Note: the PDK is modified. The flow below ran on ASAP7 with modified .lib files, in which the cells' delays, pin capacitances and power were randomly rescaled. The results are therefore not those of the original ASAP7. The other PDK files (.lef, .gds, wire RC) are unchanged.

===== config.mk =====
export PLATFORM = asap7
export DESIGN_NAME = vram_scanout
export DESIGN_NICKNAME = d
export VERILOG_FILES = /design/src/rtl/vram_scanout.sv
export SDC_FILE = /design/constraint.sdc
export NUM_CORES = 1
export LEC_CHECK = 0
export BUFFER_PORTS_ARGS = -buffer_cell BUFx2_ASAP7_75t_R
export CAP_MARGIN = 0
export CORE_UTILIZATION = 51
export CORNER = TC
export CTS_BUF_LIST = BUFx16f_ASAP7_75t_R
export DETAILED_ROUTE_END_ITERATION = 7
export PLACE_DENSITY = 0.78
export SETUP_SLACK_MARGIN = 15.0
export SLEW_MARGIN = 20
export SYNTH_ARGS = -nofsm -noshare
export SYNTH_HDL_FRONTEND = slang
export SYNTH_SLANG_ARGS = --single-unit
export TC_NLDM_LIB_FILES = /design/modified/asap7sc7p5t_AO_RVT_TT_nldm_211120.lib /design/modified/asap7sc7p5t_INVBUF_RVT_TT_nldm_220122.lib /design/modified/asap7sc7p5t_OA_RVT_TT_nldm_211120.lib /design/modified/asap7sc7p5t_SIMPLE_RVT_TT_nldm_211120.lib /design/modified/asap7sc7p5t_SEQ_RVT_TT_nldm_220123.lib

===== constraint.sdc =====
# times in ps, capacitances in fF
create_clock -name clk -period 406 [get_ports clk]
set_input_delay 20.3 -clock clk [delete_from_list [all_inputs] [get_ports clk]]
set_output_delay 20.3 -clock clk [all_outputs]
set_load 10 [all_outputs]

===== src/rtl/vram_scanout.sv =====
// rtl/vram_scanout.sv - streams one VRAM frame in row-major order over valid/ready
// Optional feature macro: VRAM_SCANOUT_TEST_PATTERN_EN (adds enable_test_pattern, border test image)
module vram_scanout #(
    parameter int DISPLAY_WIDTH  = 240,
    parameter int DISPLAY_HEIGHT = 320,
    parameter int VRAM_W         = 16,
    localparam int L             = DISPLAY_WIDTH * DISPLAY_HEIGHT,
    localparam int A             = $clog2(L)
) (
    input  logic              clk,
    input  logic              rst,
    input  logic              ena,
    input  logic              frame_start,
`ifdef VRAM_SCANOUT_TEST_PATTERN_EN
    input  logic              enable_test_pattern,
`endif
    output logic [A-1:0]      vram_rd_addr,
    input  logic [VRAM_W-1:0] vram_rd_data,
    output logic [VRAM_W-1:0] pixel_data,
    output logic              pixel_valid,
    input  logic              pixel_ready,
    output logic              pixel_last,
    output logic              busy,
    output logic              frame_done
);

    localparam logic [A-1:0] LAST_ADDR = A'(L - 1);

    typedef enum logic [1:0] {S_IDLE, S_STREAM, S_DRAIN} state_t;

    state_t state, state_nxt;

    // The address register doubles as the issue counter: the RAM samples it at the
    // end of the issue cycle, so its data is on vram_rd_data the following cycle.
    logic [A-1:0]      issue_cnt;
    logic              issue;
    logic              accept;
    logic              inflight;
    logic              inflight_last;
    logic              pop;
    logic [1:0]        count;
    logic [2:0]        occ;
    logic [VRAM_W-1:0] d0, d1;
    logic              l0, l1;
    logic [VRAM_W-1:0] push_data;

    assign vram_rd_addr = issue_cnt;
    assign pixel_valid  = (count != 2'd0);
    assign pixel_data   = d0;
    assign pixel_last   = pixel_valid & l0;
    assign pop          = pixel_valid & pixel_ready;
    assign accept       = (state == S_IDLE) & frame_start;
    assign occ          = {1'b0, count} + {2'b00, inflight};

    // State register
    always_ff @(posedge clk) begin
        if (rst) state <= S_IDLE;
        else     state <= state_nxt;
    end

    // Next-state logic
    always_comb begin
        state_nxt = state;
        case (state)
            S_IDLE:   if (frame_start) state_nxt = S_STREAM;
            S_STREAM: if (issue && issue_cnt == LAST_ADDR) state_nxt = S_DRAIN;
            S_DRAIN:  if (pop && pixel_last) state_nxt = S_IDLE;
            default:  state_nxt = S_IDLE;
        endcase
    end

    // FSM outputs: read issue keeps buffered + in-flight pixels at two or fewer
    always_comb begin
        busy  = 1'b0;
        issue = 1'b0;
        case (state)
            S_STREAM: begin
                busy  = 1'b1;
                issue = ena && (occ < (3'd2 + {2'b00, pop}));
            end
            S_DRAIN:  busy = 1'b1;
            default:  ;
        endcase
    end

    // Issue counter: rewinds on acceptance, holds at the final address
    always_ff @(posedge clk) begin
        if (rst)                                  issue_cnt <= '0;
        else if (accept)                          issue_cnt <= '0;
        else if (issue && issue_cnt != LAST_ADDR) issue_cnt <= issue_cnt + 1'b1;
    end

    // In-flight read tracking; data lands in the buffer the cycle after issue
    always_ff @(posedge clk) begin
        if (rst) begin
            inflight      <= 1'b0;
            inflight_last <= 1'b0;
        end else begin
            inflight      <= issue;
            inflight_last <= issue && (issue_cnt == LAST_ADDR);
        end
    end

`ifdef VRAM_SCANOUT_TEST_PATTERN_EN
    localparam int XW = $clog2(DISPLAY_WIDTH + 1);
    localparam int YW = $clog2(DISPLAY_HEIGHT + 1);

    logic [XW-1:0] xcnt;
    logic [YW-1:0] ycnt;
    logic          tp_en;
    logic          border;
    logic          inflight_border;

    assign border = (xcnt == '0) || (xcnt == XW'(DISPLAY_WIDTH - 1)) ||
                    (ycnt == '0) || (ycnt == YW'(DISPLAY_HEIGHT - 1));

    // x/y shadow of the issue counter plus the per-frame pattern enable
    always_ff @(posedge clk) begin
        if (rst) begin
            xcnt            <= '0;
            ycnt            <= '0;
            tp_en           <= 1'b0;
            inflight_border <= 1'b0;
        end else begin
            inflight_border <= border;
            if (accept) begin
                xcnt  <= '0;
                ycnt  <= '0;
                tp_en <= enable_test_pattern;
            end else if (issue && issue_cnt != LAST_ADDR) begin
                if (xcnt == XW'(DISPLAY_WIDTH - 1)) begin
                    xcnt <= '0;
                    ycnt <= ycnt + 1'b1;
                end else begin
                    xcnt <= xcnt + 1'b1;
                end
            end
        end
    end

    assign push_data = tp_en ? (inflight_border ? {VRAM_W{1'b1}} : {VRAM_W{1'b0}})
                             : vram_rd_data;
`else
    assign push_data = vram_rd_data;
`endif

    // Two-entry pixel buffer; entry 0 is the head presented to the consumer
    always_ff @(posedge clk) begin
        if (rst) begin
            count <= 2'd0;
            d0    <= '0;
            d1    <= '0;
            l0    <= 1'b0;
            l1    <= 1'b0;
        end else begin
            case ({inflight, pop})
                2'b10: begin
                    if (count == 2'd0) begin
                        d0 <= push_data;
                        l0 <= inflight_last;
                    end else begin
                        d1 <= push_data;
                        l1 <= inflight_last;
                    end
                    count <= count + 2'd1;
                end
                2'b01: begin
                    d0    <= d1;
                    l0    <= l1;
                    count <= count - 2'd1;
                end
                2'b11: begin
                    if (count == 2'd1) begin
                        d0 <= push_data;
                        l0 <= inflight_last;
                    end else begin
                        d0 <= d1;
                        l0 <= l1;
                        d1 <= push_data;
                        l1 <= inflight_last;
                    end
                end
                default: ;
            endcase
        end
    end

    // End-of-frame pulse, one cycle after the last pixel is taken
    always_ff @(posedge clk) begin
        if (rst) frame_done <= 1'b0;
        else     frame_done <= (state == S_DRAIN) && pop && pixel_last;
    end

endmodule

===== asap7_excerpts/config.mk =====
# From asap7/config.mk (excerpt)
# The design's config.mk overrides what is set with ?=.
export DONT_USE_CELLS          = *x1p*_ASAP7* *xp*_ASAP7*
export DONT_USE_CELLS          += SDF* ICG*
export IO_PLACER_H             ?= M4
export IO_PLACER_V             ?= M5
export MIN_ROUTING_LAYER       ?= M2
export MIN_CLK_ROUTING_LAYER   ?= M4
export MAX_ROUTING_LAYER       ?= M7

===== asap7_excerpts/tech.lef =====
# From asap7/lef/asap7_tech_1x_201209.lef (excerpt)
LAYER M2
  TYPE ROUTING ;
  DIRECTION HORIZONTAL ;
  WIDTH 0.018 ;
  PITCH 0.045 0.036 ;
END M2
LAYER M3
  TYPE ROUTING ;
  DIRECTION VERTICAL ;
  PITCH 0.036 ;
  WIDTH 0.018 ;
END M3
LAYER M4
  TYPE ROUTING ;
  DIRECTION HORIZONTAL ;
  PITCH 0.048 ;
  WIDTH 0.024 ;
END M4
LAYER M5
  TYPE ROUTING ;
  DIRECTION VERTICAL ;
  PITCH 0.048 ;
  WIDTH 0.024 ;
END M5
LAYER M6
  TYPE ROUTING ;
  DIRECTION HORIZONTAL ;
  PITCH 0.064 ;
  WIDTH 0.032 ;
END M6
LAYER M7
  TYPE ROUTING ;
  DIRECTION VERTICAL ;
  PITCH 0.064 ;
  WIDTH 0.032 ;
  TYPE ROUTING ;
  DIRECTION VERTICAL ;
END M7
# From asap7/lef/asap7sc7p5t_28_R_1x_220121a.lef (excerpt)
SITE asap7sc7p5t
  CLASS CORE ;
  SIZE 0.054 BY 0.270 ;
END asap7sc7p5t

===== asap7_excerpts/setRC.tcl =====
# From asap7/setRC.tcl (excerpt)
# kohm/um and fF/um, for estimates until the routed wires are extracted.
set_layer_rc -layer M2 -resistance 4.62311E-02 -capacitance 1.84542E-01
set_layer_rc -layer M3 -resistance 3.63251E-02 -capacitance 1.53955E-01
set_layer_rc -layer M4 -resistance 2.03083E-02 -capacitance 1.89434E-01
set_layer_rc -layer M5 -resistance 1.93005E-02 -capacitance 1.71593E-01
set_layer_rc -layer M6 -resistance 1.18619E-02 -capacitance 1.76146E-01
set_layer_rc -layer M7 -resistance 1.25311E-02 -capacitance 1.47030E-01
set_wire_rc -signal -resistance 3.23151E-02 -capacitance 1.73323E-01
set_wire_rc -clock -resistance 5.13971E-02 -capacitance 1.44549E-01

===== asap7_excerpts/modified/cells.lib =====
/* modified .lib: these are not the original PDK's values */
/* An excerpt, not the whole library; the values are the modified ones that the flow read. Cells:
   for some kinds of gate, the type with the most total area after synthesis (run 1). Some cells of
   the worst setup path after synthesis (run 1) are included. Delay tables are given for some arcs
   of that path, cut to the rows and columns near its slews and loads. Of an arc's conditions, only
   those that set its delay on the path are kept. The other tables are samples, cut to their first
   index points. All files have the units and conditions of the first. Everything else is left out.
   */
/* /design/modified/asap7sc7p5t_AO_RVT_TT_nldm_211120.lib (modified) */
library (asap7sc7p5t_AO_RVT_TT_nldm_211120) {
  delay_model : table_lookup;
  capacitive_load_unit (1,ff);
  leakage_power_unit : "1pW";
  time_unit : "1ps";
  voltage_unit : "1V";
  nom_voltage : 0.7;
  lu_table_template (delay_template_7x7_x1) {
    variable_1 : input_net_transition;
    variable_2 : total_output_net_capacitance;
  }
  cell (AO21x1_ASAP7_75t_R) {
    area : 0.08748;
    leakage_power () {
      value : 237.813;
    }
    pin (Y) {
      direction : output;
      function : "(A1 * A2) + (B)";
      timing () {
        related_pin : "A1";
        timing_sense : positive_unate;
        timing_type : combinational;
        cell_rise (delay_template_7x7_x1) {
          index_1 ("5, 10");
          index_2 ("0.72, 1.44");
          values ( \
            "30.7962, 36.8406", \
            "32.8425, 38.884" \
          );
        }
      }
    }
    pin (A1) {
      direction : input;
      capacitance : 0.561585;
      rise_capacitance : 0.561585;
      fall_capacitance : 0.552954;
    }
    pin (A2) {
      direction : input;
      capacitance : 0.57572;
      rise_capacitance : 0.57572;
      fall_capacitance : 0.575306;
    }
    pin (B) {
      direction : input;
      capacitance : 0.576444;
      rise_capacitance : 0.570155;
      fall_capacitance : 0.576444;
    }
  }
}
/* /design/modified/asap7sc7p5t_INVBUF_RVT_TT_nldm_220122.lib (modified) */
library (asap7sc7p5t_INVBUF_RVT_TT_nldm_211120) {
  lu_table_template (delay_template_7x7_x1) {
    variable_1 : input_net_transition;
    variable_2 : total_output_net_capacitance;
  }
  power_lut_template (power_template_7x7_x1) {
    variable_1 : input_transition_time;
    variable_2 : total_output_net_capacitance;
  }
  cell (BUFx2_ASAP7_75t_R) {
    area : 0.0729;
    leakage_power () {
      value : 357.436;
    }
    pin (Y) {
      direction : output;
      function : "A";
    }
    pin (A) {
      direction : input;
      capacitance : 0.699905;
      rise_capacitance : 0.699905;
      fall_capacitance : 0.699841;
    }
  }
  cell (BUFx3_ASAP7_75t_R) {
    area : 0.08748;
    pin (Y) {
      direction : output;
      function : "A";
      timing () {
        related_pin : "A";
        timing_sense : positive_unate;
        timing_type : combinational;
        cell_rise (delay_template_7x7_x1) {
          index_1 ("40, 80");
          index_2 ("5.76, 11.52, 23.04");
          values ( \
            "58.1931, 72.4104, 100.042", \
            "71.2046, 85.4329, 113.116" \
          );
        }
      }
    }
    pin (A) {
      direction : input;
      capacitance : 0.824763;
      rise_capacitance : 0.824763;
      fall_capacitance : 0.824731;
    }
  }
  cell (INVx1_ASAP7_75t_R) {
    area : 0.04374;
    leakage_power () {
      value : 70.0876;
    }
    pin (Y) {
      direction : output;
      function : "!A";
      timing () {
        related_pin : "A";
        timing_sense : negative_unate;
        timing_type : combinational;
        cell_rise (delay_template_7x7_x1) {
          index_1 ("5, 10, 20");
          index_2 ("0.72, 1.44, 2.88");
          values ( \
            "7.94322, 11.3174, 17.9118", \
            "10.0043, 13.3583, 19.9098", \
            "13.3322, 17.5589, 24.3393" \
          );
        }
      }
      internal_power () {
        related_pin : "A";
        rise_power (power_template_7x7_x1) {
          index_1 ("5, 10, 20");
          index_2 ("0.72, 1.44, 2.88");
          values ( \
            "0.0717298, 0.0736066, 0.0748745", \
            "0.0685798, 0.0703504, 0.0708926", \
            "0.0674753, 0.0685946, 0.0708195" \
          );
        }
      }
    }
    pin (A) {
      direction : input;
      capacitance : 0.68812;
      rise_capacitance : 0.68812;
      fall_capacitance : 0.687808;
    }
  }
}
/* /design/modified/asap7sc7p5t_OA_RVT_TT_nldm_211120.lib (modified) */
library (asap7sc7p5t_OA_RVT_TT_nldm_211120) {
  lu_table_template (delay_template_7x7_x1) {
    variable_1 : input_net_transition;
    variable_2 : total_output_net_capacitance;
  }
  power_lut_template (power_template_7x7_x1) {
    variable_1 : input_transition_time;
    variable_2 : total_output_net_capacitance;
  }
  cell (OA211x2_ASAP7_75t_R) {
    area : 0.11664;
    leakage_power () {
      value : 221.824;
    }
    pin (Y) {
      direction : output;
      function : "(A1 * B * C) + (A2 * B * C)";
      timing () {
        related_pin : "C";
        timing_sense : positive_unate;
        timing_type : combinational;
        when : "(A1 * !A2 * B)";
        cell_rise (delay_template_7x7_x1) {
          index_1 ("20, 40, 80, 160");
          index_2 ("1.44, 2.88");
          values ( \
            "36.1901, 41.1635", \
            "40.0802, 45.0725", \
            "46.2353, 51.352", \
            "54.5018, 59.8404" \
          );
        }
      }
      internal_power () {
        related_pin : "C";
        when : "(!A1 * A2 * B)";
        rise_power (power_template_7x7_x1) {
          index_1 ("5, 10");
          index_2 ("1.44, 2.88");
          values ( \
            "0.136838, 0.141333", \
            "0.135405, 0.140001" \
          );
        }
      }
    }
    pin (A1) {
      direction : input;
      capacitance : 0.527139;
      rise_capacitance : 0.521773;
      fall_capacitance : 0.527139;
    }
    pin (A2) {
      direction : input;
      capacitance : 0.558261;
      rise_capacitance : 0.557983;
      fall_capacitance : 0.558261;
    }
    pin (B) {
      direction : input;
      capacitance : 0.425317;
      rise_capacitance : 0.425317;
      fall_capacitance : 0.418553;
    }
    pin (C) {
      direction : input;
      capacitance : 0.43681;
      rise_capacitance : 0.43681;
      fall_capacitance : 0.427524;
    }
  }
  cell (OA21x2_ASAP7_75t_R) {
    area : 0.10206;
    pin (Y) {
      direction : output;
      function : "(A1 * B) + (A2 * B)";
      timing () {
        related_pin : "A2";
        timing_sense : positive_unate;
        timing_type : combinational;
        cell_rise (delay_template_7x7_x1) {
          index_1 ("5, 10, 20, 40");
          index_2 ("1.44, 2.88, 5.76");
          values ( \
            "24.5864, 28.9936, 36.629", \
            "26.3507, 30.7592, 38.3912", \
            "30.0978, 34.5467, 42.1712", \
            "36.5495, 41.0593, 48.7405" \
          );
        }
      }
    }
    pin (A1) {
      direction : input;
      capacitance : 0.599059;
      rise_capacitance : 0.590917;
      fall_capacitance : 0.599059;
    }
    pin (A2) {
      direction : input;
      capacitance : 0.631682;
      rise_capacitance : 0.630638;
      fall_capacitance : 0.631682;
    }
    pin (B) {
      direction : input;
      capacitance : 0.618466;
      rise_capacitance : 0.618466;
      fall_capacitance : 0.61032;
    }
  }
}
/* /design/modified/asap7sc7p5t_SIMPLE_RVT_TT_nldm_211120.lib (modified) */
library (asap7sc7p5t_SIMPLE_RVT_TT_nldm_211120) {
  lu_table_template (delay_template_7x7_x1) {
    variable_1 : input_net_transition;
    variable_2 : total_output_net_capacitance;
  }
  cell (AND3x1_ASAP7_75t_R) {
    area : 0.08748;
    leakage_power () {
      value : 196.482;
    }
    pin (Y) {
      direction : output;
      function : "(A * B * C)";
      timing () {
        related_pin : "A";
        timing_sense : positive_unate;
        timing_type : combinational;
        cell_rise (delay_template_7x7_x1) {
          index_1 ("5, 10");
          index_2 ("0.72, 1.44");
          values ( \
            "31.9787, 37.501", \
            "33.8705, 39.4619" \
          );
        }
      }
    }
    pin (A) {
      direction : input;
      capacitance : 0.920018;
      rise_capacitance : 0.918999;
      fall_capacitance : 0.920018;
    }
    pin (B) {
      direction : input;
      capacitance : 0.862703;
      rise_capacitance : 0.862703;
      fall_capacitance : 0.844118;
    }
    pin (C) {
      direction : input;
      capacitance : 0.861572;
      rise_capacitance : 0.861572;
      fall_capacitance : 0.841272;
    }
  }
  cell (NAND2x1_ASAP7_75t_R) {
    area : 0.08748;
    leakage_power () {
      value : 141.415;
    }
    pin (Y) {
      direction : output;
      function : "(!A) + (!B)";
      timing () {
        related_pin : "B";
        timing_sense : negative_unate;
        timing_type : combinational;
        cell_fall (delay_template_7x7_x1) {
          index_1 ("80, 160, 320");
          index_2 ("0.72, 1.44, 2.88");
          values ( \
            "25.0903, 33.579, 47.132", \
            "30.2542, 41.7943, 60.3904", \
            "33.9164, 49.8503, 74.8188" \
          );
        }
      }
    }
    pin (A) {
      direction : input;
      capacitance : 1.25753;
      rise_capacitance : 1.25753;
      fall_capacitance : 1.21154;
    }
    pin (B) {
      direction : input;
      capacitance : 1.25772;
      rise_capacitance : 1.25583;
      fall_capacitance : 1.25772;
    }
  }
  cell (NAND2x2_ASAP7_75t_R) {
    area : 0.1458;
    pin (Y) {
      direction : output;
      function : "(!A) + (!B)";
      timing () {
        related_pin : "B";
        timing_sense : negative_unate;
        timing_type : combinational;
        cell_rise (delay_template_7x7_x1) {
          index_1 ("80, 160");
          index_2 ("5.76, 11.52, 23.04");
          values ( \
            "64.2279, 87.9244, 125.406", \
            "88.277, 121.557, 170.425" \
          );
        }
      }
    }
    pin (A) {
      direction : input;
      capacitance : 2.441;
      rise_capacitance : 2.441;
      fall_capacitance : 2.34638;
    }
    pin (B) {
      direction : input;
      capacitance : 2.59019;
      rise_capacitance : 2.58844;
      fall_capacitance : 2.59019;
    }
  }
  cell (NOR2x1_ASAP7_75t_R) {
    area : 0.08748;
    leakage_power () {
      value : 203.516;
    }
    pin (Y) {
      direction : output;
      function : "(!A * !B)";
      timing () {
        related_pin : "A";
        timing_sense : negative_unate;
        timing_type : combinational;
        cell_rise (delay_template_7x7_x1) {
          index_1 ("5, 10");
          index_2 ("0.72, 1.44");
          values ( \
            "13.1046, 17.066", \
            "15.2276, 19.2204" \
          );
        }
      }
    }
    pin (A) {
      direction : input;
      capacitance : 1.14155;
      rise_capacitance : 1.09867;
      fall_capacitance : 1.14155;
    }
    pin (B) {
      direction : input;
      capacitance : 1.15959;
      rise_capacitance : 1.15959;
      fall_capacitance : 1.15677;
    }
  }
  cell (OR3x1_ASAP7_75t_R) {
    area : 0.08748;
    leakage_power () {
      value : 159.046;
    }
    pin (Y) {
      direction : output;
      function : "(A) + (B) + (C)";
      timing () {
        related_pin : "A";
        timing_sense : positive_unate;
        timing_type : combinational;
        cell_rise (delay_template_7x7_x1) {
          index_1 ("5, 10, 20");
          index_2 ("0.72, 1.44, 2.88");
          values ( \
            "17.6953, 21.7654, 29.5003", \
            "19.9239, 23.9864, 31.7335", \
            "23.7477, 27.82, 35.5756" \
          );
        }
      }
    }
    pin (A) {
      direction : input;
      capacitance : 0.863603;
      rise_capacitance : 0.863603;
      fall_capacitance : 0.860542;
    }
    pin (B) {
      direction : input;
      capacitance : 0.807471;
      rise_capacitance : 0.790945;
      fall_capacitance : 0.807471;
    }
    pin (C) {
      direction : input;
      capacitance : 0.807888;
      rise_capacitance : 0.789821;
      fall_capacitance : 0.807888;
    }
  }
  cell (XNOR2x2_ASAP7_75t_R) {
    area : 0.16038;
    leakage_power () {
      value : 619.727;
    }
    pin (Y) {
      direction : output;
      function : "(A * B) + (!A * !B)";
      timing () {
        related_pin : "A";
        timing_sense : positive_unate;
        timing_type : combinational;
        when : "B";
        cell_rise (delay_template_7x7_x1) {
          index_1 ("5, 10, 20");
          index_2 ("1.44, 2.88");
          values ( \
            "23.9082, 27.943", \
            "25.1688, 29.2031", \
            "27.6232, 31.6442" \
          );
        }
      }
    }
    pin (A) {
      direction : input;
      capacitance : 1.2839;
      rise_capacitance : 1.27828;
      fall_capacitance : 1.2839;
    }
    pin (B) {
      direction : input;
      capacitance : 1.24126;
      rise_capacitance : 1.24126;
      fall_capacitance : 1.10322;
    }
  }
}
/* /design/modified/asap7sc7p5t_SEQ_RVT_TT_nldm_220123.lib (modified) */
library (asap7sc7p5t_SEQ_RVT_TT_nldm_220123) {
  lu_table_template (delay_template_7x7) {
    variable_1 : input_net_transition;
    variable_2 : total_output_net_capacitance;
  }
  power_lut_template (passive_power_template_7x1) {
    variable_1 : input_transition_time;
  }
  cell (DFFHQNx1_ASAP7_75t_R) {
    area : 0.2916;
    leakage_power () {
      value : 555.964;
    }
    pin (QN) {
      direction : output;
      function : "IQN";
      timing () {
        related_pin : "CLK";
        timing_sense : non_unate;
        timing_type : rising_edge;
        cell_fall (delay_template_7x7) {
          index_1 ("5, 10");
          index_2 ("5.76, 11.52");
          values ( \
            "104.916, 135.244", \
            "107.471, 137.792" \
          );
        }
      }
    }
    pin (CLK) {
      direction : input;
      capacitance : 0.721599;
      rise_capacitance : 0.72119;
      fall_capacitance : 0.721599;
      internal_power () {
        when : "(!D * !QN)";
        fall_power (passive_power_template_7x1) {
          index_1 ("5, 10, 20");
          values ( \
            "0.533668, 0.530477, 0.524991" \
          );
        }
      }
    }
    pin (D) {
      direction : input;
      capacitance : 0.849409;
      rise_capacitance : 0.849409;
      fall_capacitance : 0.844673;
    }
    ff (IQN,IQNN) {
      clocked_on : "CLK";
      next_state : "!D";
    }
  }
}

# results with the modified .lib
== After elaboration in Yosys (flattened, before gate mapping) ==
Cells that the tools add are included.

* Register bits: 58
* Logic and storage cells: 69

* Add/sub/neg operators: 5
* Magnitude comparators: 1
* Equal/unequal tests: 14
* Mux-type cells: 19
* Bitwise operators: 3
* Reduce and logical (&&, ||, !) cells: 17

{| class="wikitable"
|+ Operators with widths
! kind !! count
|-
| $mux W16 || 4
|-
| $pmux W16 S3 || 1
|-
| $pmux W16 S2 || 1
|-
| $add A17 B1 Y17 const B || 1
|-
| $eq A17 B17 Y1 const B || 1
|-
| $ne A17 B17 Y1 const B || 1
|-
| $ne A2 B2 Y1 const B || 6
|-
| $eq A2 B1 Y1 const B || 3
|-
| $eq A2 B2 Y1 const B || 3
|-
| $logic_and A1 B1 Y1 || 6
|-
| $mux W1 || 6
|-
| $mux W2 || 3
|-
| $pmux W2 S3 || 1
|-
| $reduce_and A3 Y1 || 2
|-
| $reduce_bool A2 Y1 || 3
|-
| $logic_not A2 Y1 || 2
|-
| $pmux W2 S2 || 1
|-
| $reduce_or A2 Y1 || 2
|-
| $add A2 B1 Y3 || 1
|-
| $add A2 B1 Y3 const A || 1
|-
| $and A1 B1 Y1 || 3
|-
| $lt A3 B3 Y1 || 1
|-
| $pmux W1 S3 || 1
|-
| $reduce_bool A3 Y1 || 1
|-
| other kinds (4) || 4
|}

== Logic depth before layout (Yosys ltp) ==
Gate-level depths: netlist (run 1).

* Depth in word-level cells: 9
* Mapped depth: 8

== Least setup slack after synthesis (run 1) ==
Ideal clock, no wire load.

* Path kind: flip-flop to flip-flop
* Start point: reg count[1]
* End point: reg d0[11] (netlist: pixel_data[11])
* Setup time: 30.1 ps
* Arrival time: 450.1 ps
* Data required time: 375.9 ps
* Setup slack: -74.2 ps
* Cell stages (with the launch flop): 7
* Cells stage by stage: DFFHQNx1 -> NAND2x2 -> NAND2x1 -> NAND2x1 -> BUFx3 -> OA211x2 -> OA21x2

* Longest elaborated chain between the ends: 5
* Elaborated cells between the ends (all ways): 12
* Those cells by class: 5 x eq/ne; 2 x mux; 1 x bitwise; 4 x reduce/logical

{| class="wikitable"
|+ RTL lines
! what !! RTL line !! RTL
|-
| start: declaration || 41 || <nowiki>logic [1:0] count;</nowiki>
|-
| start signal: assignment || 165 || <nowiki>count <= count + 2'd1;</nowiki>
|-
| start signal: assignment || 170 || <nowiki>count <= count - 2'd1;</nowiki>
|-
| $reduce_bool A2 Y1 (*) || 48 || <nowiki>assign pixel_valid = (count != 2'd0);</nowiki>
|-
| named net pixel_valid || 20 || <nowiki>output logic pixel_valid,</nowiki>
|-
| $and A1 B1 Y1 (*) || 51 || <nowiki>assign pop = pixel_valid & pixel_ready;</nowiki>
|-
| $eq A2 B2 Y1 or $eq A2 B1 Y1 (tied branches) || 156 || <nowiki>case ({inflight, pop})</nowiki>
|-
| $ne A2 B2 Y1 (no source line) or $reduce_bool A3 Y1 (tied branches) || n/a ||
|-
| $reduce_and A2 Y1 (no source line) || n/a ||
|-
| end signal: assignment || 159 || <nowiki>d0 <= push_data;</nowiki>
|-
| end signal: assignment || 174 || <nowiki>d0 <= push_data;</nowiki>
|-
| end: declaration || 43 || <nowiki>logic [VRAM_W-1:0] d0, d1;</nowiki>
|}

The timed path passes the listed nets; every way through them passes the cells marked *.
A chain may end at the register's enable or synchronous reset.

== Worst setup path after layout (run 1) ==
* Start point: reg count[1]
* End point: reg issue_cnt[13] (netlist: vram_rd_addr[13])

* Longest elaborated chain between the ends: 7
* Elaborated cells between the ends (all ways): 8
* Those cells by class: 2 x add/sub; 1 x order compare; 1 x mux; 1 x bitwise; 3 x reduce/logical

{| class="wikitable"
|+ RTL lines
! what !! RTL line !! RTL
|-
| $reduce_bool A2 Y1 || 48 ||
|-
| $and A1 B1 Y1 || 51 ||
|-
| $add A2 B1 Y3 || 79 || <nowiki>issue = ena && (occ < (3'd2 + {2'b00, pop}));</nowiki>
|-
| $lt A3 B3 Y1 (*) || 79 ||
|-
| $logic_and A1 B1 Y1 (*) || 79 ||
|-
| $mux W1 (*) || 76 || <nowiki>case (state)</nowiki>
|-
| $logic_and A1 B1 Y1 (*) || 90 || <nowiki>else if (issue && issue_cnt != LAST_ADDR) issue_cnt <= issue_cnt + 1'b1;</nowiki>
|-
| end signal: assignment || 90 ||
|-
| end: declaration || 35 || <nowiki>logic [A-1:0] issue_cnt;</nowiki>
|}

Mark *: on every way between the ends. The rest lies on a longest branch, timed or not.

== Cells and area after synthesis (run 1), for the excerpt's cell types ==
{| class="wikitable"
|+ Cells by type
! cell !! count !! area of all instances (sq um)
|-
| DFFHQNx1 || 58 || 16.913
|-
| OA211x2 || 45 || 5.249
|-
| INVx1 || 58 || 2.537
|-
| NAND2x1 || 24 || 2.100
|-
| OA21x2 || 20 || 2.041
|-
| AO21x1 || 20 || 1.750
|-
| NOR2x1 || 19 || 1.662
|-
| OR3x1 || 13 || 1.137
|-
| AND3x1 || 10 || 0.875
|-
| BUFx2 || 10 || 0.729
|-
| BUFx3 || 6 || 0.525
|-
| XNOR2x2 || 1 || 0.160
|-
| NAND2x2 || 1 || 0.146
|-
| other types (21) || 65 || 7.961
|-
| all cells || 350 || 43.784
|}

== Cell delays on the worst setup path before layout (run 1) ==
Ideal clock, no wire load.

* Path kind: flip-flop to flip-flop
* Clock arrival at the launching flip-flop: 0.0 ps

{| class="wikitable"
|+ Arcs
! cell !! arc !! edge in and out !! input transition (ps) !! output load (fF) !! arc delay (ps) !! arrival at the output (ps)
|-
| DFFHQNx1 || CLK to QN || rise to fall || 0.0 || 6.85 || 108.1 || 108.1
|-
| NAND2x2 || B to Y || fall to rise || 88.1 || 12.02 || 93.0 || 201.1
|-
| NAND2x1 || B to Y || rise to fall || 112.2 || 2.54 || 48.8 || 249.9
|-
| NAND2x1 || B to Y || fall to rise || 61.5 || 3.55 || 61.0 || 310.9
|-
| BUFx3 || A to Y || rise to rise || 72.2 || 7.98 || 74.1 || 385.1
|-
| OA211x2 || C to Y || rise to rise || 51.9 || 0.63 || 39.1 || 424.1
|-
| OA21x2 || A2 to Y || rise to rise || 13.7 || 0.85 || 25.9 || 450.1
|}

* Arrival time: 450.1 ps
* Data required time: 375.9 ps
* Setup slack: -74.2 ps

# results with the modified .lib
==> metrics, run 1 <==
syn nets 371; final hold violation count 0; register area share after synthesis between 30% and 40%; GRT Total Usage 10.0%; M4 WL 87 um; RSZ-0062 raised after global routing true; fin nets 496; routability congestion estimate 0.529; non-filler instance count after layout between 500 and 600; Iteration-0 DRC Markers 91; htree depth 3; Fmax 2250 MHz; share of cells above drive strength 1 52.8%; clk buf depth 2; total CTS buffers 9; routed len/inst 1.79 um; worst min-delay path class in2reg; Final Total Pwr 0.000429 W; # Max-Cap Violations 0; largest family of logic cells by synthesized area compound AO/OA/AOI/OAI gates; XOR/XNOR Fraction of Synth Area less than 1%; Yosys reg bits 58; largest net degree at the start of global routing 25; post-synthesis compound-gate area fraction 27.1%; Worst EP required 484 ps; commonest cells after routing, fill and taps aside BUFx2, INVx1, DFFHQNx1; post-route ant nets 0; Antenna diodes 0; Min Clock Period, post-route roughly 440 ps; Core ar. ~85 um^2; Max-slew headroom 45.2%; Synth Area per Inst between 0.1 and 0.15 um^2; Die X 11.3 um; Worst Path Arrival 522 ps; Netlist cell types 34; M2 WL between 300 and 400 um; # port buffers 57; failing checks negative setup slack; 1st-pass router iterations 3; Clock Latency Late Sink 98 ps; Yosys warnings 1; final wirelength 978 um; I/O pin cnt 58; first-pass GRT wire length 1.62 mm; critical path startpoint category flip-flop; max-slew violations 0; top cells by area, synth DFFHQNx1, OA211x2, INVx1, NAND2x1, OA21x2; pwr/cell area 7100 nW/um^2; die height roughly 11 um; via count 3,659; Rows 34; Syn-to-layout area delta 38.1%; Synth top area share between 30% and 40%; drc violations 0; synthesized-area fraction occupied by adder cells 0%; critical path capture point type flip-flop; Vias/cell around 6.7; Setup Skew 6.59 ps; M3 WL 502 um; placed cells 500; Slew @ Worst Pin 175 ps; total die area around 130 um^2; simple-gate share of the synthesized area between 20% and 30%; setup ws final -37.8 ps; critical path fanouts, max 5; leading area contributor after synthesis DFFHQNx1; crit share post-route 109%; kind of critical path reg2reg; CTS tree done; Pleak 150 nW; Mapped Cells 350; outcome complete, but fails checks; HPWL after DPL 629 um; vias in the first global route 3,680; total grt overflow 0; clock slew at reported path FFs 22 ps; clock tree root driver cell BUFx16f; clock sink count 58; commonest non-fill, non-tap cell in the layout BUFx2; Starting Density 51.7%; peak supply drop roughly 0.003 V; Post-Syn Area approximately 44 um^2; # setup viols final 49
==> kinds of logic (layout without fill, tap and decap cells) <==
group	after synthesis	after routing
AND/OR/NAND/NOR	102	104
flip-flops	58	58
buffers and inverters	81	208
XOR/XNOR	2	2
AO/OA/AOI/OAI	107	107
==> cell usage after synthesis <==
library cell	instances
AND2x2	5
AND3x1	10
AND3x2	1
AND4x1	2
AO21x1	20
AO21x2	1
AO221x1	1
AO31x2	2
AOI21x1	6
BUFx2	10
BUFx3	6
BUFx4f	1
BUFx6f	5
DFFHQNx1	58
INVx1	58
INVx2	1
NAND2x1	24
NAND2x2	1
NAND3x2	1
NOR2x1	19
NOR3x1	2
NOR3x2	1
OA211x2	45
OA21x2	20
OAI21x1	12
OR2x2	6
OR2x6	1
OR3x1	13
OR4x1	10
OR4x2	1
OR5x1	4
OR5x2	1
XNOR2x2	1
XOR2x2	1
==> area by class of cell <==
type | instances | area, um^2
clock buffer | 11 | 3.53
clock inverter | 4 | 0.335
fill | 402 | 24.3
inverter | 59 | 2.61
multi-input combinational | 213 | 23.2
sequential | 58 | 16.9
tap | 68 | 1.98
timing repair buffer | 134 | 11.9
==> what timing repair did <==
action,in CTS,in global routing
pin swaps,29,11
setup buffers,6,0
cloned,8,0
hold buffers,18,0
endpoints found under the hold margin,20,0
gates resized for setup,24,4
setup endpoints to repair,55,56
==> final timing paths <==
path	end	from	slack [ps]	depth (start not counted)
max reg2reg	vram_rd_addr[13]	count[1]	-38	6
min	d1[4]	vram_rd_data[4]	4	3
max	vram_rd_addr[13]	count[1]	-38	6
min reg2reg	l1	inflight_last	107	2
==> routing by layer <==
layer	up-vias	GRT usage, %	share of wire (%)
M1	1447	-	-
M2	1950	20.6	35
M3	217	21.2	51
M4	45	2.65	8.9
M5	0	4.26	4.7
M6	0	0	0
M7	-	0	0
==> stage by stage <==
step | worst slack (ps) | setup TNS, ps | util [%] | hold WS [ps] | cell area (um^2)
floorplan | -38.6 | -1176 | - | 16.9 | 44.5
global placement | -29.0 | -948 | 62.3 | 75.9 | 52.8
detailed placement | -36.3 | -1152 | 62.3 | 76.4 | 52.8
CTS | -34.7 | -1098 | 71.1 | 2.79 | 60.2
global route | -45.3 | -1674 | 71.3 | 2.86 | 60.5
finish | -37.8 | -1235 | 71.3 | 3.83 | 60.5
==> where the power goes <==
part           switching [W]  leakage (nW)  internal (W)  total (W)
Sequential        0.00000206          30.9      0.000160   0.000162
Clock               0.000115          15.3      0.000110   0.000225
Combinational      0.0000282           104     0.0000141  0.0000425
Total               0.000146           150      0.000283   0.000429
==> flip-flops by register name, indices dropped and copies added, names as in the netlist <==
name and cells:
l1 1, count 2, pixel_data 16, vram_rd_addr 17, d1 16, inflight_last 1, inflight 1, frame_done 1
state 2, l0 1
==> critical path, stage by stage (launching register included) <==
cell      delay [ps]
DFFHQNx2         109
AO21x2            91
NAND3x2           75
BUFx6f            60
OR3x1             29
OA21x2            30
OA21x2            27
No activity file was read; power rests on OpenSTA's default activity.
==> run 2: changes to the inputs <==
--- a/config.mk
+++ b/config.mk
@@ -7,10 +7,12 @@
 export LEC_CHECK = 0
 export BUFFER_PORTS_ARGS = -buffer_cell BUFx2_ASAP7_75t_R
 export CAP_MARGIN = 0
+export CORE_MARGIN = 1
 export CORE_UTILIZATION = 51
 export CORNER = TC
 export CTS_BUF_LIST = BUFx16f_ASAP7_75t_R
 export DETAILED_ROUTE_END_ITERATION = 7
+export GPL_TIMING_DRIVEN = 0
 export PLACE_DENSITY = 0.78
 export SETUP_SLACK_MARGIN = 15.0
 export SLEW_MARGIN = 20
# results with the modified .lib
==> run 2 against run 1 <==
Effect of this change:
- the run still ends with negative setup slack unresolved
- power grew 2.6%
- cell count grew 0.91%
- register-to-register slack lost 8 ps
- sequential power is essentially flat
- maximum frequency shrank 1.7%
- clock power grew 5%
- design area grew 2.9%
- worst hold slack lost 2.2 ps
- worst setup slack lost 7.8 ps
- via count is essentially flat
- die area is the same
- non-clock buffer count grew 4
- critical path type unchanged
- critical endpoint is now vram_rd_addr[15]
- largest cell class unchanged
==> metrics, run 2 (synthesis results as in run 1) <==
outcome complete, but fails checks; failing checks negative setup slack; M2 WL 376 um; M4 WL 101 um; commonest non-fill, non-tap cell in the layout BUFx2; Max-slew headroom 64.4%; Largest register FFs 17; Clock Latency Late Sink 100 ps; Worst EP required 485 ps; switching share of power 35.2%; total CTS buffers 9; fin nets 500; critical path capture point type flip-flop; pwr/cell area 7080 nW/um^2; Syn-to-layout area delta 42.2%; CTS tree done; post-route ant nets 0; routed len/inst roughly 1.9 um; register area 17.0 um^2; Fmax 2210 MHz; Die X 11.3 um; # port buffers 57; Final Total Pwr 0.000441 W; I/O pin cnt 58; max incr delay on CP ~110 ps; hold_ws 1.61 ps; # Max-Cap Violations 0; non-filler instance count after layout 552; share of cells above drive strength 1 between 50% and 60%; Worst Path Arrival approximately 530 ps; # setup viols final 49; total die area 127 um^2; Rows 34; worst-path cell chain AO21x2 > NAND3x2 > BUFx6f > NOR3x2 > NAND2x1 > AND3x2; fillers 370; htree depth 3; Min Clock Period, post-route 452 ps; Iteration-0 DRC Markers 87; first-pass GRT wire length 1.65 mm; clock tree root driver cell BUFx16f; final hold violation count 0; total grt overflow 0; P_sw 0.000155 W; commonest cells after routing, fill and taps aside BUFx2, INVx1, DFFHQNx1; Antenna diodes 0; Slew @ Worst Pin 114 ps; critical path startpoint category flip-flop; placed instance area 50.6 um^2; Design Area, Final 62.2 um^2; clock power share between 50% and 60%; routability congestion estimate a little over 0.5; peak supply drop 0.00388 V; critical path fanouts, max 6; RSZ-0062 raised after global routing true; drc violations 0; Flop pwr share a little under two fifths; Setup Skew 8.24 ps; kind of critical path reg2reg; largest net degree at the start of global routing 12; clock slew at reported path FFs between 20 and 25 ps; M3 WL 514 um; die height 11.3 um; setup ws final -45.6 ps; placed cells 475; GRT Total Usage 10.3%; final wirelength a little over 1 mm; 1st-pass router iterations 3; CP max-delay cell DFFHQNx2; Pleak 160 nW; multi-input logic area 23.7 um^2; vias in the first global route 3,518; Vias/cell about 6.6; clk buf depth 2; clock sink count 58; Cell Int Power 0.000285 W; HPWL after DPL 629 um; crit share post-route 111%; Logic pwr share 9.8%; worst min-delay path class in2reg; max-slew violations 0; Starting Density between 50% and 60%; Core ar. 84.8 um^2; via count 3,661
-- run 2: critical path, delay by kind of cell, from the launching register on --
| family | cells | cell delay (ps) |
|---|---|---|
| buf+inv | 1 | 60 |
| simple gates | 4 | 169 |
| compound gates | 1 | 85 |
| flops | 1 | 115 |
-- run 2: area by class of cell --
cell class	instances	area share (%)
buffer	22	4.52
clock buffer	11	5.67
clock inverter	5	0.843
tap	68	3.19
timing repair buffer	116	16.2
sequential	58	27.3
inverter	59	4.22
multi-input combinational	213	38.1
-- run 2: power by group through the flow --
stage | Combinational, W | Clock [W] | Sequential (W)
2_1_floorplan | 0.0000288 | 0 | 0.000169
4_1_cts | 0.0000421 | 0.000235 | 0.000162
5_1_grt | 0.0000446 | 0.000242 | 0.000162
3_3_place_gp | 0.0000369 | 0 | 0.000169
6_report | 0.0000430 | 0.000236 | 0.000162
3_5_place_dp | 0.0000370 | 0 | 0.000169
-- run 2: path summary, 6_finish.rpt --
check,start,to,slack (ps),cells past startpoint
setup / recovery,count[1],vram_rd_addr[15],-46,6
hold / removal,vram_rd_data[2],d1[2],2,3
setup reg to reg,count[1],vram_rd_addr[15],-46,6
hold reg to reg,state[0],frame_done,104,1
-- run 2: stage by stage --
| stage | util, % | worst slack [ps] | TNS [ps] |
|---|---|---|---|
| after global placement | 59.7 | -62.0 | -1820 |
| final | 73.4 | -45.6 | -1380 |
| after global routing | 73.4 | -58.9 | -1848 |
| after detailed placement | 59.7 | -64.8 | -1913 |
| after CTS | 72.5 | -39.9 | -1086 |
| after floorplan | - | -38.6 | -1176 |
-- run 2: repair_timing --
item                                    CTS  global route
endpoints found under the setup margin   55            56
setup buffers                            30             2
cloned                                   11             0
resized for setup                        46            15
hold buffers                             18             0
hold endpoints to repair                 20             0
pin swaps                                29            16
-- run 2: metal layers --
layer | part of all wire, % | vias up | track usage [%]
M2 | 36 | 1951 | 21.5
M1 | - | 1454 | -
M6 | 0 | 0 | 0
M7 | 0 | - | 0
M5 | 3.9 | 0 | 3.52
M3 | 50 | 217 | 21.4
M4 | 9.8 | 39 | 3.65
==> run 3: changes to the inputs <==
--- a/config.mk
+++ b/config.mk
@@ -13,7 +13,7 @@
 export CTS_BUF_LIST = BUFx16f_ASAP7_75t_R
 export DETAILED_ROUTE_END_ITERATION = 7
 export GPL_TIMING_DRIVEN = 0
-export PLACE_DENSITY = 0.78
+export PLACE_DENSITY = 0.79
 export SETUP_SLACK_MARGIN = 15.0
 export SLEW_MARGIN = 20
 export SYNTH_ARGS = -nofsm -noshare
# results with the modified .lib
==> run 3 against run 2 <==
Effect of this change:
- the run still ends with negative setup slack unresolved
- sequential share of layout area up 0.53 points
- utilization fell by 1.4 points
- wire length fell by 1.6%
- worst hold slack gained 3.2 ps
- cell count shrank 1.1%
- clock power is 8.5% lower
- maximum frequency fell by 0.34%
- power is 4.8% lower
- sequential power hardly changed
- critical path depth stayed put
- non-clock buffer count down 4
- largest power group unchanged
==> metrics, run 3 (synthesis results as in run 1) <==
outcome complete, but fails checks; failing checks negative setup slack; # port buffers 57; M3 WL 500 um; Syn-to-layout area delta 39.4%; Setup Skew 6.89 ps; Die X 11.3 um; peak supply drop 0.00404 V; # Max-Cap Violations 0; reg2reg end vram_rd_addr[15]; routed len/inst 1.86 um; RSZ-0062 raised after global routing true; M4 WL 100 um; P_sw 0.000145 W; total grt overflow 0; share of cells above drive strength 1 between 50% and 60%; Antenna diodes 0; Endpoint, Worst Hold d1[9]; Final Total Pwr 0.000419 W; critical path fanouts, max 6; max-slew violations 0; CTS tree done; kind of critical path reg2reg; GRT Total Usage 10.2%; htree depth 3; Util after Layout between 70% and 80%; 1st-pass router iterations 4; commonest non-fill, non-tap cell in the layout BUFx2; HPWL after DPL between 600 and 700 um; vias in the first global route 3,488; Core ar. 84.8 um^2; r2r worst-path depth 6; Worst Path Arrival around 530 ps; critical path startpoint category flip-flop; clock sink count 58; via count between 3,000 and 4,000; final hold violation count 0; setup TNS -1294 ps; clock power share 51.5%; Min Clock Period, post-route 453 ps; Cell Int Power 0.000274 W; Clock Latency Late Sink 98 ps; Slew @ Worst Pin 107 ps; crit share post-route 112%; switching share of power 34.6%; clock slew at reported path FFs 22 ps; Worst EP required 483 ps; largest net degree at the start of global routing 11; Pleak roughly 160 nW; hold_ws 4.83 ps; dpl ws -64.3 ps; I/O pin cnt 58; Logic pwr share 9.9%; Hold Path Depth 3; Vias/cell 6.74; Largest register FFs 17; flop2flop setup slack -47 ps; first-pass GRT wire length 1.65 mm; clk buf depth 2; pwr/cell area 6870 nW/um^2; commonest cells after routing, fill and taps aside BUFx2, INVx1, DFFHQNx1; Starting Density 51.7%; total die area 127 um^2; R2R Path Start count[1]; fin nets ~500; Iteration-0 DRC Markers 109; HP Start vram_rd_data[9]; Fmax 2210 MHz; post-route ant nets 0; die height 11.3 um; clock tree root driver cell BUFx16f; Max-slew headroom 66.5%; # setup viols final 53; total CTS buffers 9; Rows 34; Flop pwr share around two fifths; final wirelength 1.02 mm; routability congestion estimate 0.522; drc violations 0; worst min-delay path class in2reg; M2 WL 373 um; setup ws final -47.1 ps; critical path capture point type flip-flop
[run 3: cell count changes in the layout (fill, tap and decap cells not counted)]
cell and change:
INVx2 +2, AO21x1 +1, NAND2x2 +1, NAND2x1 -2
INVx3 +2, BUFx6f -3, BUFx4f +1, NOR3x2 -1
BUFx16f -1, BUFx2 -3, INVx6 -3, BUFx3 +1
AO21x2 -1
[run 3: final cells by class]
cell class | count | area [um^2]
clock inverters | 6 | 0.452
inverters | 59 | 2.61
repair buffers | 112 | 9.61
clock buffers | 10 | 3.21
multi-input cells | 211 | 23.4
plain buffers | 22 | 2.81
well taps | 68 | 1.98
fillers | 384 | 23.7
flip-flops and latches | 58 | 17.0
[run 3: through the flow]
step | instances | instance area, um^2
final | 546 | 61.0
after global routing | 546 | 61.0
after CTS | 541 | 60.0
after detailed placement | 475 | 50.6
after global placement | 475 | 50.6
after floorplan | 350 | 44.5
[run 3: worst max-delay path by stage]
stage | start | end | slack (ps)
after floorplan | count[1] | vram_rd_addr[15] | -39
after global placement | inflight | vram_rd_addr[15] | -61
after detailed placement | inflight | vram_rd_addr[15] | -64
after CTS | count[1] | vram_rd_addr[15] | -41
after global routing | count[1] | vram_rd_addr[15] | -57
final | count[1] | vram_rd_addr[15] | -47
[run 3: power groups by stage]
stage,clock network [W],logic (W),registers (W)
floorplan,0,0.0000288,0.000169
detailed placement,0,0.0000370,0.000169
global placement,0,0.0000369,0.000169
finish,0.000216,0.0000416,0.000162
global route,0.000222,0.0000432,0.000162
CTS,0.000215,0.0000411,0.000162
[run 3: routing by layer]
metal  vias up  global-route usage, %  part of all wire (%)
M7           -                      0                     0
M6           0                      0                     0
M5           0                   3.99                   4.0
M4          42                   3.45                   9.9
M3         250                   20.2                    49
M2        1948                   22.4                    37
M1        1440                      -                     -
[run 3: worst max-delay path, stage by stage, from the launching register on]
cell	delay, ps
DFFHQNx2	117
AO21x2	86
NAND3x2	58
BUFx6f	59
NOR3x2	31
NAND2x1	32
AND3x2	48
[run 3: repair_timing]
item,4_1_cts,5_1_grt
resized for setup,38,12
hold buffers,18,0
endpoints found under the hold margin,20,0
pin swaps,21,11
gates cloned,5,0
setup endpoints to repair,54,59
setup buffers,27,5
